==> src/rtl/serial_adder_ctrl_pkg.sv <==
// Shared types and helpers for the bit-serial adder controller.
package serial_adder_ctrl_pkg;

    typedef enum logic [1:0] {
        S_IDLE   = 2'd0,
        S_PH_AB  = 2'd1,
        S_PH_SC  = 2'd2,
        S_FINISH = 2'd3
    } state_e;

    // Bit-index counter width; never narrower than one bit, even for WIDTH=1.
    function automatic int idx_width(input int w);
        return (w <= 1) ? 1 : $clog2(w);
    endfunction

endpackage

==> src/rtl/serial_adder_ctrl_if.sv <==
// Start/busy/done handshake plus operand and result buses for serial_adder_ctrl.
interface serial_adder_ctrl_if #(
    parameter int WIDTH = 8
);
    logic             start;
    logic [WIDTH-1:0] a;
    logic [WIDTH-1:0] b;
    logic             busy;
    logic             done;
    logic [WIDTH-1:0] sum;
    logic             cout;

    modport master (output start, a, b, input busy, done, sum, cout);
    modport slave  (input start, a, b, output busy, done, sum, cout);
endinterface

==> src/rtl/serial_adder_ctrl_half_adder_cell.sv <==
// Single combinational half-adder cell, time-shared by the serial adder.
module half_adder_cell (
    input  logic x,
    input  logic y,
    output logic s,
    output logic c
);
    assign s = x ^ y;
    assign c = x & y;
endmodule

==> src/rtl/serial_adder_ctrl.sv <==
// Bit-serial ripple-carry adder: one half-adder cell, two passes per operand bit.
//
// state    | meaning
// ---------+---------------------------------------------------------
// S_IDLE   | waiting for start; operands captured when it is seen
// S_PH_AB  | pass 1: opa[0] + opb[0] -> s1/c1
// S_PH_SC  | pass 2: s1 + carry -> result bit, carry update, shift
// S_FINISH | done pulse; new sum/cout visible this cycle
module serial_adder_ctrl
    import serial_adder_ctrl_pkg::*;
#(
    parameter int WIDTH = 8
) (
    input  logic                CLOCK_50,
    input  logic                KEY0,
    serial_adder_ctrl_if.slave  bus
);

    localparam int                IDXW = idx_width(WIDTH);
    localparam logic [IDXW-1:0]   LAST = IDXW'(WIDTH - 1);

    state_e           state_q, state_d;
    logic [WIDTH-1:0] opa_q, opa_d;
    logic [WIDTH-1:0] opb_q, opb_d;
    logic [WIDTH-1:0] res_q, res_d;
    logic [WIDTH-1:0] sum_q, sum_d;
    logic [IDXW-1:0]  idx_q, idx_d;
    logic             s1_q, s1_d;
    logic             c1_q, c1_d;
    logic             carry_q, carry_d;
    logic             cout_q, cout_d;

    logic             ha_x, ha_y, ha_s, ha_c;
    logic [WIDTH-1:0] res_next;

    always_comb begin
        ha_x = opa_q[0];
        ha_y = opb_q[0];
        if (state_q == S_PH_SC) begin
            ha_x = s1_q;
            ha_y = carry_q;
        end
    end

    half_adder_cell u_ha (
        .x (ha_x),
        .y (ha_y),
        .s (ha_s),
        .c (ha_c)
    );

    assign res_next = WIDTH'({ha_s, res_q} >> 1);

    always_comb begin
        state_d = state_q;
        opa_d   = opa_q;
        opb_d   = opb_q;
        res_d   = res_q;
        sum_d   = sum_q;
        idx_d   = idx_q;
        s1_d    = s1_q;
        c1_d    = c1_q;
        carry_d = carry_q;
        cout_d  = cout_q;
        case (state_q)
            S_IDLE: begin
                if (bus.start) begin
                    opa_d   = bus.a;
                    opb_d   = bus.b;
                    carry_d = 1'b0;
                    idx_d   = '0;
                    state_d = S_PH_AB;
                end
            end
            S_PH_AB: begin
                s1_d    = ha_s;
                c1_d    = ha_c;
                state_d = S_PH_SC;
            end
            S_PH_SC: begin
                res_d   = res_next;
                carry_d = c1_q | ha_c;
                opa_d   = opa_q >> 1;
                opb_d   = opb_q >> 1;
                if (idx_q == LAST) begin
                    // Output registers load on the edge into FINISH so the new
                    // result is already visible while done is high.
                    sum_d   = res_next;
                    cout_d  = c1_q | ha_c;
                    state_d = S_FINISH;
                end else begin
                    idx_d   = idx_q + 1'b1;
                    state_d = S_PH_AB;
                end
            end
            S_FINISH: begin
                state_d = S_IDLE;
            end
            default: begin
                state_d = S_IDLE;
            end
        endcase
    end

    always_ff @(posedge CLOCK_50 or negedge KEY0) begin
        if (!KEY0) begin
            state_q <= S_IDLE;
            opa_q   <= '0;
            opb_q   <= '0;
            res_q   <= '0;
            sum_q   <= '0;
            idx_q   <= '0;
            s1_q    <= 1'b0;
            c1_q    <= 1'b0;
            carry_q <= 1'b0;
            cout_q  <= 1'b0;
        end else begin
            state_q <= state_d;
            opa_q   <= opa_d;
            opb_q   <= opb_d;
            res_q   <= res_d;
            sum_q   <= sum_d;
            idx_q   <= idx_d;
            s1_q    <= s1_d;
            c1_q    <= c1_d;
            carry_q <= carry_d;
            cout_q  <= cout_d;
        end
    end

    assign bus.busy = (state_q == S_PH_AB) || (state_q == S_PH_SC);
    assign bus.done = (state_q == S_FINISH);
    assign bus.sum  = sum_q;
    assign bus.cout = cout_q;

endmodule
==> src/flat_wrapper.sv <==
// flat-port wrapper written by rule: the top's interface ports become plain ports
module serial_adder_ctrl_flat import serial_adder_ctrl_pkg::*;
#(
    parameter int WIDTH = 8
)
  (CLOCK_50, KEY0, bus_start, bus_a, bus_b, bus_busy, bus_done, bus_sum, bus_cout);
  serial_adder_ctrl_if #(.WIDTH(WIDTH)) bus_i ();
  input  logic CLOCK_50;
  input  logic KEY0;
  input wire logic [$bits(bus_i.start)-1:0] bus_start;
  input wire logic [$bits(bus_i.a)-1:0] bus_a;
  input wire logic [$bits(bus_i.b)-1:0] bus_b;
  output wire logic [$bits(bus_i.busy)-1:0] bus_busy;
  output wire logic [$bits(bus_i.done)-1:0] bus_done;
  output wire logic [$bits(bus_i.sum)-1:0] bus_sum;
  output wire logic [$bits(bus_i.cout)-1:0] bus_cout;
  assign bus_i.start = bus_start;
  assign bus_i.a = bus_a;
  assign bus_i.b = bus_b;
  assign bus_busy = bus_i.busy;
  assign bus_done = bus_i.done;
  assign bus_sum = bus_i.sum;
  assign bus_cout = bus_i.cout;
  serial_adder_ctrl #(.WIDTH(WIDTH)) u_core (.CLOCK_50(CLOCK_50), .KEY0(KEY0), .bus(bus_i));
endmodule
==> config.mk <==
export PLATFORM = ihp-sg13g2
export DESIGN_NAME = serial_adder_ctrl_flat
export DESIGN_NICKNAME = d
export VERILOG_FILES = /design/src/rtl/serial_adder_ctrl_pkg.sv /design/src/rtl/serial_adder_ctrl_if.sv /design/src/rtl/serial_adder_ctrl_half_adder_cell.sv /design/src/rtl/serial_adder_ctrl.sv /design/src/flat_wrapper.sv
export SDC_FILE = /design/constraint.sdc
export NUM_CORES = 1
export LEC_CHECK = 0
export BUFFER_PORTS_ARGS = -buffer_cell sg13g2_buf_1
export CORE_MARGIN = 35
export CORE_UTILIZATION = 34
export DETAILED_ROUTE_END_ITERATION = 10
export PLACE_DENSITY_LB_ADDON = 0.3
export SETUP_SLACK_MARGIN = 0.5
export SLEW_MARGIN = 20
export SYNTH_ARGS = -nofsm -noshare
export SYNTH_HDL_FRONTEND = slang
export SYNTH_SLANG_ARGS = --single-unit
==> constraint.sdc <==
create_clock -name CLOCK_50 -period 1.8 [get_ports CLOCK_50]
set_clock_uncertainty 0.2 [all_clocks]
set_input_delay 0.09 -clock CLOCK_50 [delete_from_list [all_inputs] [get_ports CLOCK_50]]
set_output_delay 0.09 -clock CLOCK_50 [all_outputs]
set_load 0.05 [all_outputs]
==> flow_metrics.py, run 1 <==
metrics = {
    "status": {
        "outcome": "finished, final reports clean",
    },
    "power_and_ir_drop": {
        "clockPowerShare_pct": 12.8,
        "design_power_total_w": 0.00285,
        "power_density_nw_per_um2": 712,
        "vdd_drop_max_mv": 7.73,
        "combPwrFrac_pct": 24.0,
        "leakage_nw": 361,
        "p_seq_share_pct": 63.2,
        "power_switching_w": 0.000612,
        "swShare_pct": 21.4,
        "internal_power_w": 0.00224,
    },
    "sta": {
        "tightest_slew_ps": 236,
        "hold_viol_final": 0,
        "clock.fmax_ghz": 0.801,
        "drv_fanout": 0,
        "relSlewSlack_pct": 90.6,
        "finalCritPeriodShare_pct": 69.4,
        "slew_violations": 0,
        "finalCriticalPeriod_ps": 1250,
        "setup_viol": 0,
        "rsz0062_at_grt": "yes",
        "fin_ws_ps": 551,
        "setup_tns_ps": 0,
    },
    "layout": {
        "final_nets": 225,
        "regArea_um2": 1960,
        "synthToLayoutAreaGrowth_pct": 20.9,
        "diodes": 0,
        "multi_input_area_um2": 1200,
        "layout_common_cells": "mux2_1 (41), dfrbpq_1 (40), buf_1 (34)",
        "mostFrequentLayoutCell": "mux2_1",
        "layout-drive-gt1-share_pct": 12.7,
        "fill_cells": 533,
        "final_util_pct": 43.1,
        "instances_no_fill": 204,
    },
    "route": {
        "via_per_inst": 5.80,
        "wl_metal2_mm": 3.01,
        "via_count": 1184,
        "first_pass_iters": 4,
        "wl_mm": 5.66,
        "wl_per_cell_um": 27.7,
        "drt_iter0_drc": 61,
        "routed-wl-metal3_mm": 2.57,
        "dr_wl_metal4_um": 63,
        "ant_nets": 0,
        "drc": 0,
    },
    "clocking": {
        "cts_tree": "built",
        "cts_htree_levels": 3,
        "path_clk_slew_ps": 40,
        "clock_latency_ps": 220,
        "clock_path_buffers": 2,
        "cts_buffers": 9,
        "cts_root_buf": "buf_4",
        "cts_sinks": 40,
    },
    "synthesis": {
        "avgSynthCellArea_um2": 24.0,
        "ys_seq_elements": 40,
        "syn_nets": 157,
        "ys_seq_area_share_pct": 59.1,
        "syn_inst": 138,
        "ys_types": 25,
        "synth_warnings": 1,
        "syn-cell-area_um2": 3310,
    },
    "die": {
        "initial_core_util_pct": 35.6,
        "taps": 0,
        "die_y_um": 169,
        "core_area_um2": 9300,
        "die_w_um": 169,
        "row_count": 25,
        "die_area_um2": 28500,
        "io_pins": 30,
    },
    "global_routing": {
        "grt_pass1_wl_mm": 8.73,
        "first_global_vias": 1330,
        "groute.usage.overall_pct": 2.83,
        "grt-ovfl-total": 0,
        "grt_max_degree": 9,
        "antenna_found_initial": 0,
    },
    "critical_path": {
        "crit_path_start": "u_core.state_q[1]",
        "cp-end-kind": "flop",
        "r2r-start": "u_core.state_q[1]",
        "worst_setup_path_start_kind": "flop",
        "crit_slowest_cell": "dfrbpq_1",
        "worstSetupPathType": "reg2reg",
        "worstPathRequired_ps": 1710,
        "cp_num_buf_inv": 1,
        "critPathMaxFanout": 8,
        "cp.depth": 4,
        "reg2regPathDepth": 4,
        "crit_chain": "nor2b_2 -> nand4_1 -> buf_2 -> mux2_2",
        "critPathTopFamily": "simple AND/OR/NAND/NOR gates",
        "cp_slowest_stage_delay_ps": 220,
        "cp.arrival_ps": 1160,
    },
    "hold_path": {
        "min_path_type": "reg2reg",
        "whs_path_depth": 2,
        "min-delay-start": "u_core.res_q[7]",
    },
    "flow_run": {
        "drv_cap": 0,
    },
    "placed_design": {
        "pre_cts_ws_ps": 385,
        "port_buffers": 29,
        "place_congestion": 0.502,
        "dpl.hpwl_mm": 4.35,
        "placed_cells": 174,
    },
}
-- final timing paths --
| path | to | slack (ps) |
|---|---|---|
| min reg2reg | u_core.res_q[7] | 100 |
| max in group asynchronous | u_core.opa_q[0] | 580 |
| max | u_core.bus.cout | 550 |
| min in group asynchronous | u_core.idx_q[2] | 340 |
| min | u_core.res_q[7] | 100 |
| max reg2reg | u_core.bus.cout | 550 |
-- repair_timing --
action / in CTS / in global routing
setup endpoints to repair: 18 / 24
setup buffers: 2 / 0
gates resized for setup: 9 / 6
hold buffers: 19 / 0
pin swaps: 0 / 1
endpoints found under the hold margin: 24 / 0
-- layer usage --
metal   vias to the layer above  part of all wire (%)  global-route usage (%)
Metal5                        -                  0.30                       0
Metal4                        3                   1.1                       0
Metal3                       10                    45                    4.77
Metal2                      526                    53                    6.75
Metal1                      645                     -                       -
-- sequential cells by signal, summed over array words and instances (netlist names) --
| register | flops |
|---|---|
| u_core.opa_q | 8 |
| u_core.res_q | 7 |
| u_core.s1_q | 1 |
| u_core.bus.sum | 8 |
| u_core.idx_q | 3 |
| u_core.state_q | 2 |
| u_core.opb_q | 8 |
| u_core.bus.cout | 1 |
| u_core.carry_q | 1 |
| u_core.c1_q | 1 |
-- power groups by stage --
stage	combinational [W]	sequential [W]	clock, W
after floorplan	0.000523	0.00179	0
after global placement	0.000595	0.00181	0
after detailed placement	0.000614	0.00182	0
after CTS	0.000669	0.00180	0.000381
after global routing	0.000742	0.00183	0.000416
final	0.000685	0.00180	0.000365
-- Yosys cell counts (all sizes together) --
cell type	instances	share of area, %
a21o	4	1.5
and2	2	0.55
nor3	1	0.27
xnor2	2	0.88
a21oi	4	1.1
nand3	1	0.27
nand2	9	2.1
and3	1	0.38
nand2b	6	1.8
nand3b	1	0.38
inv	6	0.99
nor2b	2	0.66
or2	1	0.33
a22oi	2	0.65
buf	7	3.9
mux2	42	23
o21ai	5	1.4
nor4	1	0.33
nand4	1	0.33
dfrbpq	40	59
-- cell families (layout without fill, tap and decap cells) --
logic type	count (synthesis)	after routing	share of synthesized area [%]
AOI/OAI and AO/OA	15	15	4.65
DFF	40	40	59.1
muxes	42	42	23.1
and+or+nand+nor	26	26	7.39
xor gates and xnor gates	2	2	0.876
buffers and inverters	13	79	4.87
-- worst register-to-register path, stage delays in order, from the launching register on --
cell and delay (ps):
dfrbpq_1 220, nor2b_2 150, nand4_1 210, buf_2 200, mux2_2 160
-- stage by stage --
| stage | hold WS [ps] | instance area [um^2] |
|---|---|---|
| 2_1_floorplan | -13.0 | 3310 |
| 3_3_place_gp | 91.1 | 3500 |
| 3_5_place_dp | 87.5 | 3500 |
| 4_1_cts | 101 | 3980 |
| 5_1_grt | 127 | 4010 |
| 6_report | 103 | 4010 |
-- cell type report --
type,instances,share of cell area [%]
Clock buffer,9,3.26
Multi-Input combinational cell,85,29.9
Timing Repair Buffer,64,17.1
Sequential cell,40,48.9
Inverter,6,0.815
(Power assumes the default switching activity.)
==> inputs of run 2 (changes only) <==
Clock period 1.8 ns to 1.1 ns, I/O delays scaled along.
==> run 2 against run 1 <==
Compared with the run above: the flow now finishes with violations (hold timing); sequential cell count is the same; critical path depth unchanged; highest routed layer is now Metal4; first-iteration DRC count decreased by 20%; clock power rose by 95%; combinational power grew 150%.
==> flow_metrics.py, run 2 (synthesized netlist as in run 1, its figures left out) <==
metrics = {
    "power_and_ir_drop": {
        "power_density_nw_per_um2": 1200,
        "combPwrFrac_pct": 31.3,
        "internal_power_w": 0.00416,
        "p_seq_share_pct": 55.5,
        "clockPowerShare_pct": 13.2,
        "leakage_nw": 341,
        "power_switching_w": 0.00120,
        "vdd_drop_max_mv": 11.6,
        "swShare_pct": 22.4,
    },
    "layout": {
        "synthToLayoutAreaGrowth_pct": 34.4,
        "layout-drive-gt1-share_pct": 35.6,
        "diodes": 0,
        "fill_cells": 523,
        "final_nets": 233,
        "final_util_pct": 47.9,
        "layout_common_cells": "mux2_1 (41), buf_1 (41), dfrbpq_1 (29)",
    },
    "status": {
        "violations": "hold timing",
        "outcome": "finished with violations",
    },
    "global_routing": {
        "grt_max_degree": 9,
        "grt_pass1_wl_mm": 9.80,
        "groute.usage.overall_pct": 3.15,
        "grt-ovfl-total": 0,
        "first_global_vias": 1401,
        "antenna_found_initial": 0,
    },
    "flow_run": {
        "drv_cap": 0,
    },
    "sta": {
        "finalCritPeriodShare_pct": 99.8,
        "relSlewSlack_pct": 94.0,
        "finalCriticalPeriod_ps": 1100,
        "tightest_slew_ps": 151,
        "hold_viol_final": 25,
        "clock.fmax_ghz": 0.911,
        "fin_ws_ps": 2.60,
        "slew_violations": 0,
        "drv_fanout": 0,
        "rsz0062_at_grt": "yes",
        "setup_viol": 0,
        "hold_slack_ps": -148,
    },
    "clocking": {
        "cts_root_buf": "buf_4",
        "cts_buffers": 9,
        "clock_path_buffers": 2,
        "cts_htree_levels": 3,
        "cts_tree": "built",
        "clock_latency_ps": 230,
        "path_clk_slew_ps": 40,
        "cts_sinks": 40,
    },
    "route": {
        "via_count": 1268,
        "routed-wl-metal3_mm": 2.74,
        "wl_mm": 6.33,
        "drt_iter0_drc": 49,
        "dr_wl_metal4_um": 68,
        "top_layer": "Metal4",
        "wl_metal2_mm": 3.53,
        "first_pass_iters": 4,
        "ant_nets": 0,
        "wl_per_cell_um": 28.9,
        "via_per_inst": 5.79,
        "drc": 0,
    },
    "placed_design": {
        "port_buffers": 29,
        "dpl.hpwl_mm": 4.50,
        "place_congestion": 0.484,
        "pre_cts_ws_ps": -18.3,
    },
    "die": {
        "initial_core_util_pct": 35.6,
        "taps": 0,
        "die_y_um": 169,
        "row_count": 25,
        "die_w_um": 169,
        "core_area_um2": 9300,
        "io_pins": 30,
        "die_area_um2": 28500,
    },
    "critical_path": {
        "cp-end-kind": "flop",
        "cp.arrival_ps": 1010,
        "worstPathRequired_ps": 1010,
        "critPathMaxFanout": 8,
        "crit_path_start": "u_core.state_q[1]",
        "r2r-start": "u_core.state_q[1]",
        "worst_setup_path_start_kind": "flop",
        "worstSetupPathType": "reg2reg",
    },
    "hold_path": {
        "min_path_type": "in2async",
    },
}
## run 2: cell count changes in the layout (fill, tap and decap cells not counted), sizes merged
cell	before	now
dlygate4sd3	18	0
dlygate4sd2	1	0
buf	54	88
## run 2: repair_timing
action	4_1_cts	5_1_grt
endpoints found under the setup margin	75	51
setup buffers	19	4
gates resized for setup	61	19
pin swaps	3	5
hold endpoints to repair	25	25
## run 2: worst paths after layout
check	end	slack, ps	cells past startpoint
hold / removal	u_core.res_q[4]	-150	1
min in group CLOCK_50	u_core.opa_q[7]	-140	3
max in group asynchronous	u_core.opa_q[2]	560	3
setup reg to reg	u_core.bus.cout	3	4
hold reg to reg	u_core.res_q[7]	100	2
setup / recovery	u_core.bus.cout	3	4
## run 2: cell type report
class | instances | area, um^2 | share of cell area [%]
repair buffers | 72 | 985 | 22.1
clock buffers | 16 | 181 | 4.07
inverters | 6 | 47.2 | 1.06
flip-flops and latches | 40 | 1980 | 44.5
multi-input cells | 85 | 1260 | 28.3
## run 2: critical path: stages (launching register included)
cell and delay (ps):
dfrbpq_2 220, nor2b_2 130, nand4_1 130, buf_4 150
mux2_2 150
## run 2: routing by layer
metal,up-vias,track usage (%)
Metal1,670,-
Metal2,583,8.10
Metal4,0,0
Metal5,-,0
Metal3,15,4.83
## run 2: power groups by stage
| stage | Sequential [W] | Clock, W | Combinational [W] |
|---|---|---|---|
| final | 0.00298 | 0.000710 | 0.00168 |
| after detailed placement | 0.00298 | 0 | 0.00114 |
| after floorplan | 0.00294 | 0 | 0.000935 |
| after CTS | 0.00297 | 0.000726 | 0.00147 |
| after global placement | 0.00296 | 0 | 0.00110 |
| after global routing | 0.00303 | 0.000789 | 0.00178 |
## run 2: per-stage QoR
stage          TNS, ps  cells  instance area, um^2  total power [W]
2_1_floorplan        0    138                 3410          0.00387
3_3_place_gp         0    180                 3640          0.00406
3_5_place_dp     -63.5    180                 3640          0.00412
4_1_cts          -4.36    215                 4300          0.00517
5_1_grt           -494    219                 4450          0.00560
6_report             0    219                 4450          0.00536
==> inputs of run 3 (changes only) <==
Settings changed: BUFFER_PORTS_ARGS -buffer_cell sg13g2_buf_1 to -buffer_cell sg13g2_buf_2.
==> run 3 against run 2 <==
Compared with the run above: first-iteration DRC count shrank 37%; global-route usage shrank 0.16 points; sequential share of layout area grew 0.62 points; largest cell class unchanged; sequential power is essentially flat; clock power shrank 0.7%; the flow still finishes with violations (hold timing); die area is the same; power shrank 3.0%; register-to-register slack is essentially flat.
==> flow_metrics.py, run 3 (synthesized netlist as in run 1, its figures left out) <==
metrics = {
    "die": {
        "row_count": 25,
        "die_area_um2": 28500,
        "die_w_um": 169,
        "initial_core_util_pct": 35.6,
        "taps": 0,
        "core_area_um2": 9300,
        "io_pins": 30,
        "die_y_um": 169,
    },
    "clocking": {
        "cts_htree_levels": 3,
        "cts_buffers": 9,
        "clock_latency_ps": 230,
        "clock_path_buffers": 2,
        "path_clk_slew_ps": 40,
        "cts_root_buf": "buf_4",
        "cts_sinks": 40,
        "cts_tree": "built",
    },
    "critical_path": {
        "critPathMaxFanout": 7,
        "worstPathRequired_ps": 1010,
        "cp.arrival_ps": 1000,
        "cp-end-kind": "flop",
        "worstSetupPathType": "reg2reg",
        "worst_setup_path_start_kind": "flop",
    },
    "hold_path": {
        "min_path_type": "in2async",
    },
    "sta": {
        "rsz0062_at_grt": "yes",
        "drv_fanout": 0,
        "slew_violations": 0,
        "clock.fmax_ghz": 0.921,
        "setup_viol": 0,
        "tightest_slew_ps": 215,
        "hold_slack_ps": -187,
        "finalCriticalPeriod_ps": 1090,
        "finalCritPeriodShare_pct": 98.7,
        "setup_tns_ps": 0,
        "relSlewSlack_pct": 91.4,
        "hold_viol_final": 23,
    },
    "global_routing": {
        "grt-ovfl-total": 0,
        "first_global_vias": 1324,
        "grt_pass1_wl_mm": 9.24,
        "groute.usage.overall_pct": 2.98,
        "antenna_found_initial": 0,
        "grt_max_degree": 9,
    },
    "layout": {
        "final_nets": 228,
        "multi_input_area_um2": 1240,
        "regArea_um2": 1980,
        "mostFrequentLayoutCell": "mux2_1",
        "diodes": 0,
        "layout-drive-gt1-share_pct": 40.2,
        "layout_common_cells": "mux2_1 (41), dfrbpq_1 (29), buf_1 (25)",
        "instances_no_fill": 214,
        "fill_cells": 534,
        "synthToLayoutAreaGrowth_pct": 32.5,
        "design_area_um2": 4390,
    },
    "route": {
        "via_per_inst": 5.70,
        "ant_nets": 0,
        "via_count": 1220,
        "wl_mm": 6.18,
        "drc": 0,
        "wl_per_cell_um": 28.9,
        "first_pass_iters": 4,
        "drt_iter0_drc": 31,
    },
    "power_and_ir_drop": {
        "leakage_nw": 343,
        "p_seq_share_pct": 57.2,
        "internal_power_w": 0.00405,
        "power_switching_w": 0.00115,
        "swShare_pct": 22.0,
        "combPwrFrac_pct": 29.3,
        "clockPowerShare_pct": 13.6,
        "design_power_total_w": 0.00520,
        "power_density_nw_per_um2": 1180,
        "vdd_drop_max_mv": 13.0,
    },
    "placed_design": {
        "place_congestion": 0.488,
        "port_buffers": 29,
        "placed_cells": 179,
        "dpl.hpwl_mm": 4.49,
        "placed_area_um2": 3670,
    },
    "flow_run": {
        "drv_cap": 0,
    },
    "status": {
        "outcome": "finished with violations",
        "violations": "hold timing",
    },
}
run 3: repair_timing:
action / in CTS / in global routing
endpoints found under the setup margin: 51 / 54
setup buffers: 9 / 10
pin swaps: 2 / 8
gates cloned: 0 / 0
endpoints found under the hold margin: 23 / 23
gates resized for setup: 38 / 22
run 3: power by group through the flow:
stage               sequential [W]  combinational (W)  clock, W
floorplan                  0.00294           0.000935         0
global placement           0.00296            0.00111         0
detailed placement         0.00297            0.00114         0
CTS                        0.00297            0.00127  0.000723
global route               0.00302            0.00163  0.000785
finish                     0.00297            0.00152  0.000705
run 3: stage by stage:
step / util (%) / setup slack (ps)
finish: 47.2 / 14.7
global route: 47.2 / -21.7
CTS: 44.4 / -13.3
detailed placement: 39.5 / 20.0
global placement: 39.5 / 54.6
floorplan: - / 19.2
run 3: path summary, 6_finish.rpt:
check | startpoint | end | slack, ps | cells past startpoint
setup / recovery | u_core.state_q[0] | u_core.opa_q[1] | 10 | 5
hold / removal | KEY0 | u_core.res_q[4] | -190 | 1
setup reg to reg | u_core.state_q[0] | u_core.opa_q[1] | 10 | 5
hold reg to reg | u_core.res_q[7] | u_core.res_q[7] | 100 | 2
max in group asynchronous | KEY0 | u_core.opb_q[6] | 520 | 3
min in group CLOCK_50 | bus_a[7] | u_core.opa_q[7] | -150 | 3
run 3: cell type report:
type,instances,area share (%)
Sequential cell,40,45.1
Multi-Input combinational cell,85,28.3
Timing Repair Buffer,67,21.5
Clock buffer,16,4.13
Inverter,6,0.909
run 3: critical path, cell delays in order (launching register included):
cell,delay (ps)
dfrbpq_2,210
nand2b_2,120
buf_4,100
buf_8,80
mux2_1,160
mux2_1,110
run 3: per-layer routing:
| layer | wire length [um] | global-route usage (%) | vias to the layer above |
|---|---|---|---|
| Metal1 | - | - | 659 |
| Metal2 | 3380 | 7.39 | 540 |
| Metal3 | 2720 | 4.80 | 21 |
| Metal4 | 76 | 0 | 0 |
| Metal5 | 0 | 0 | - |
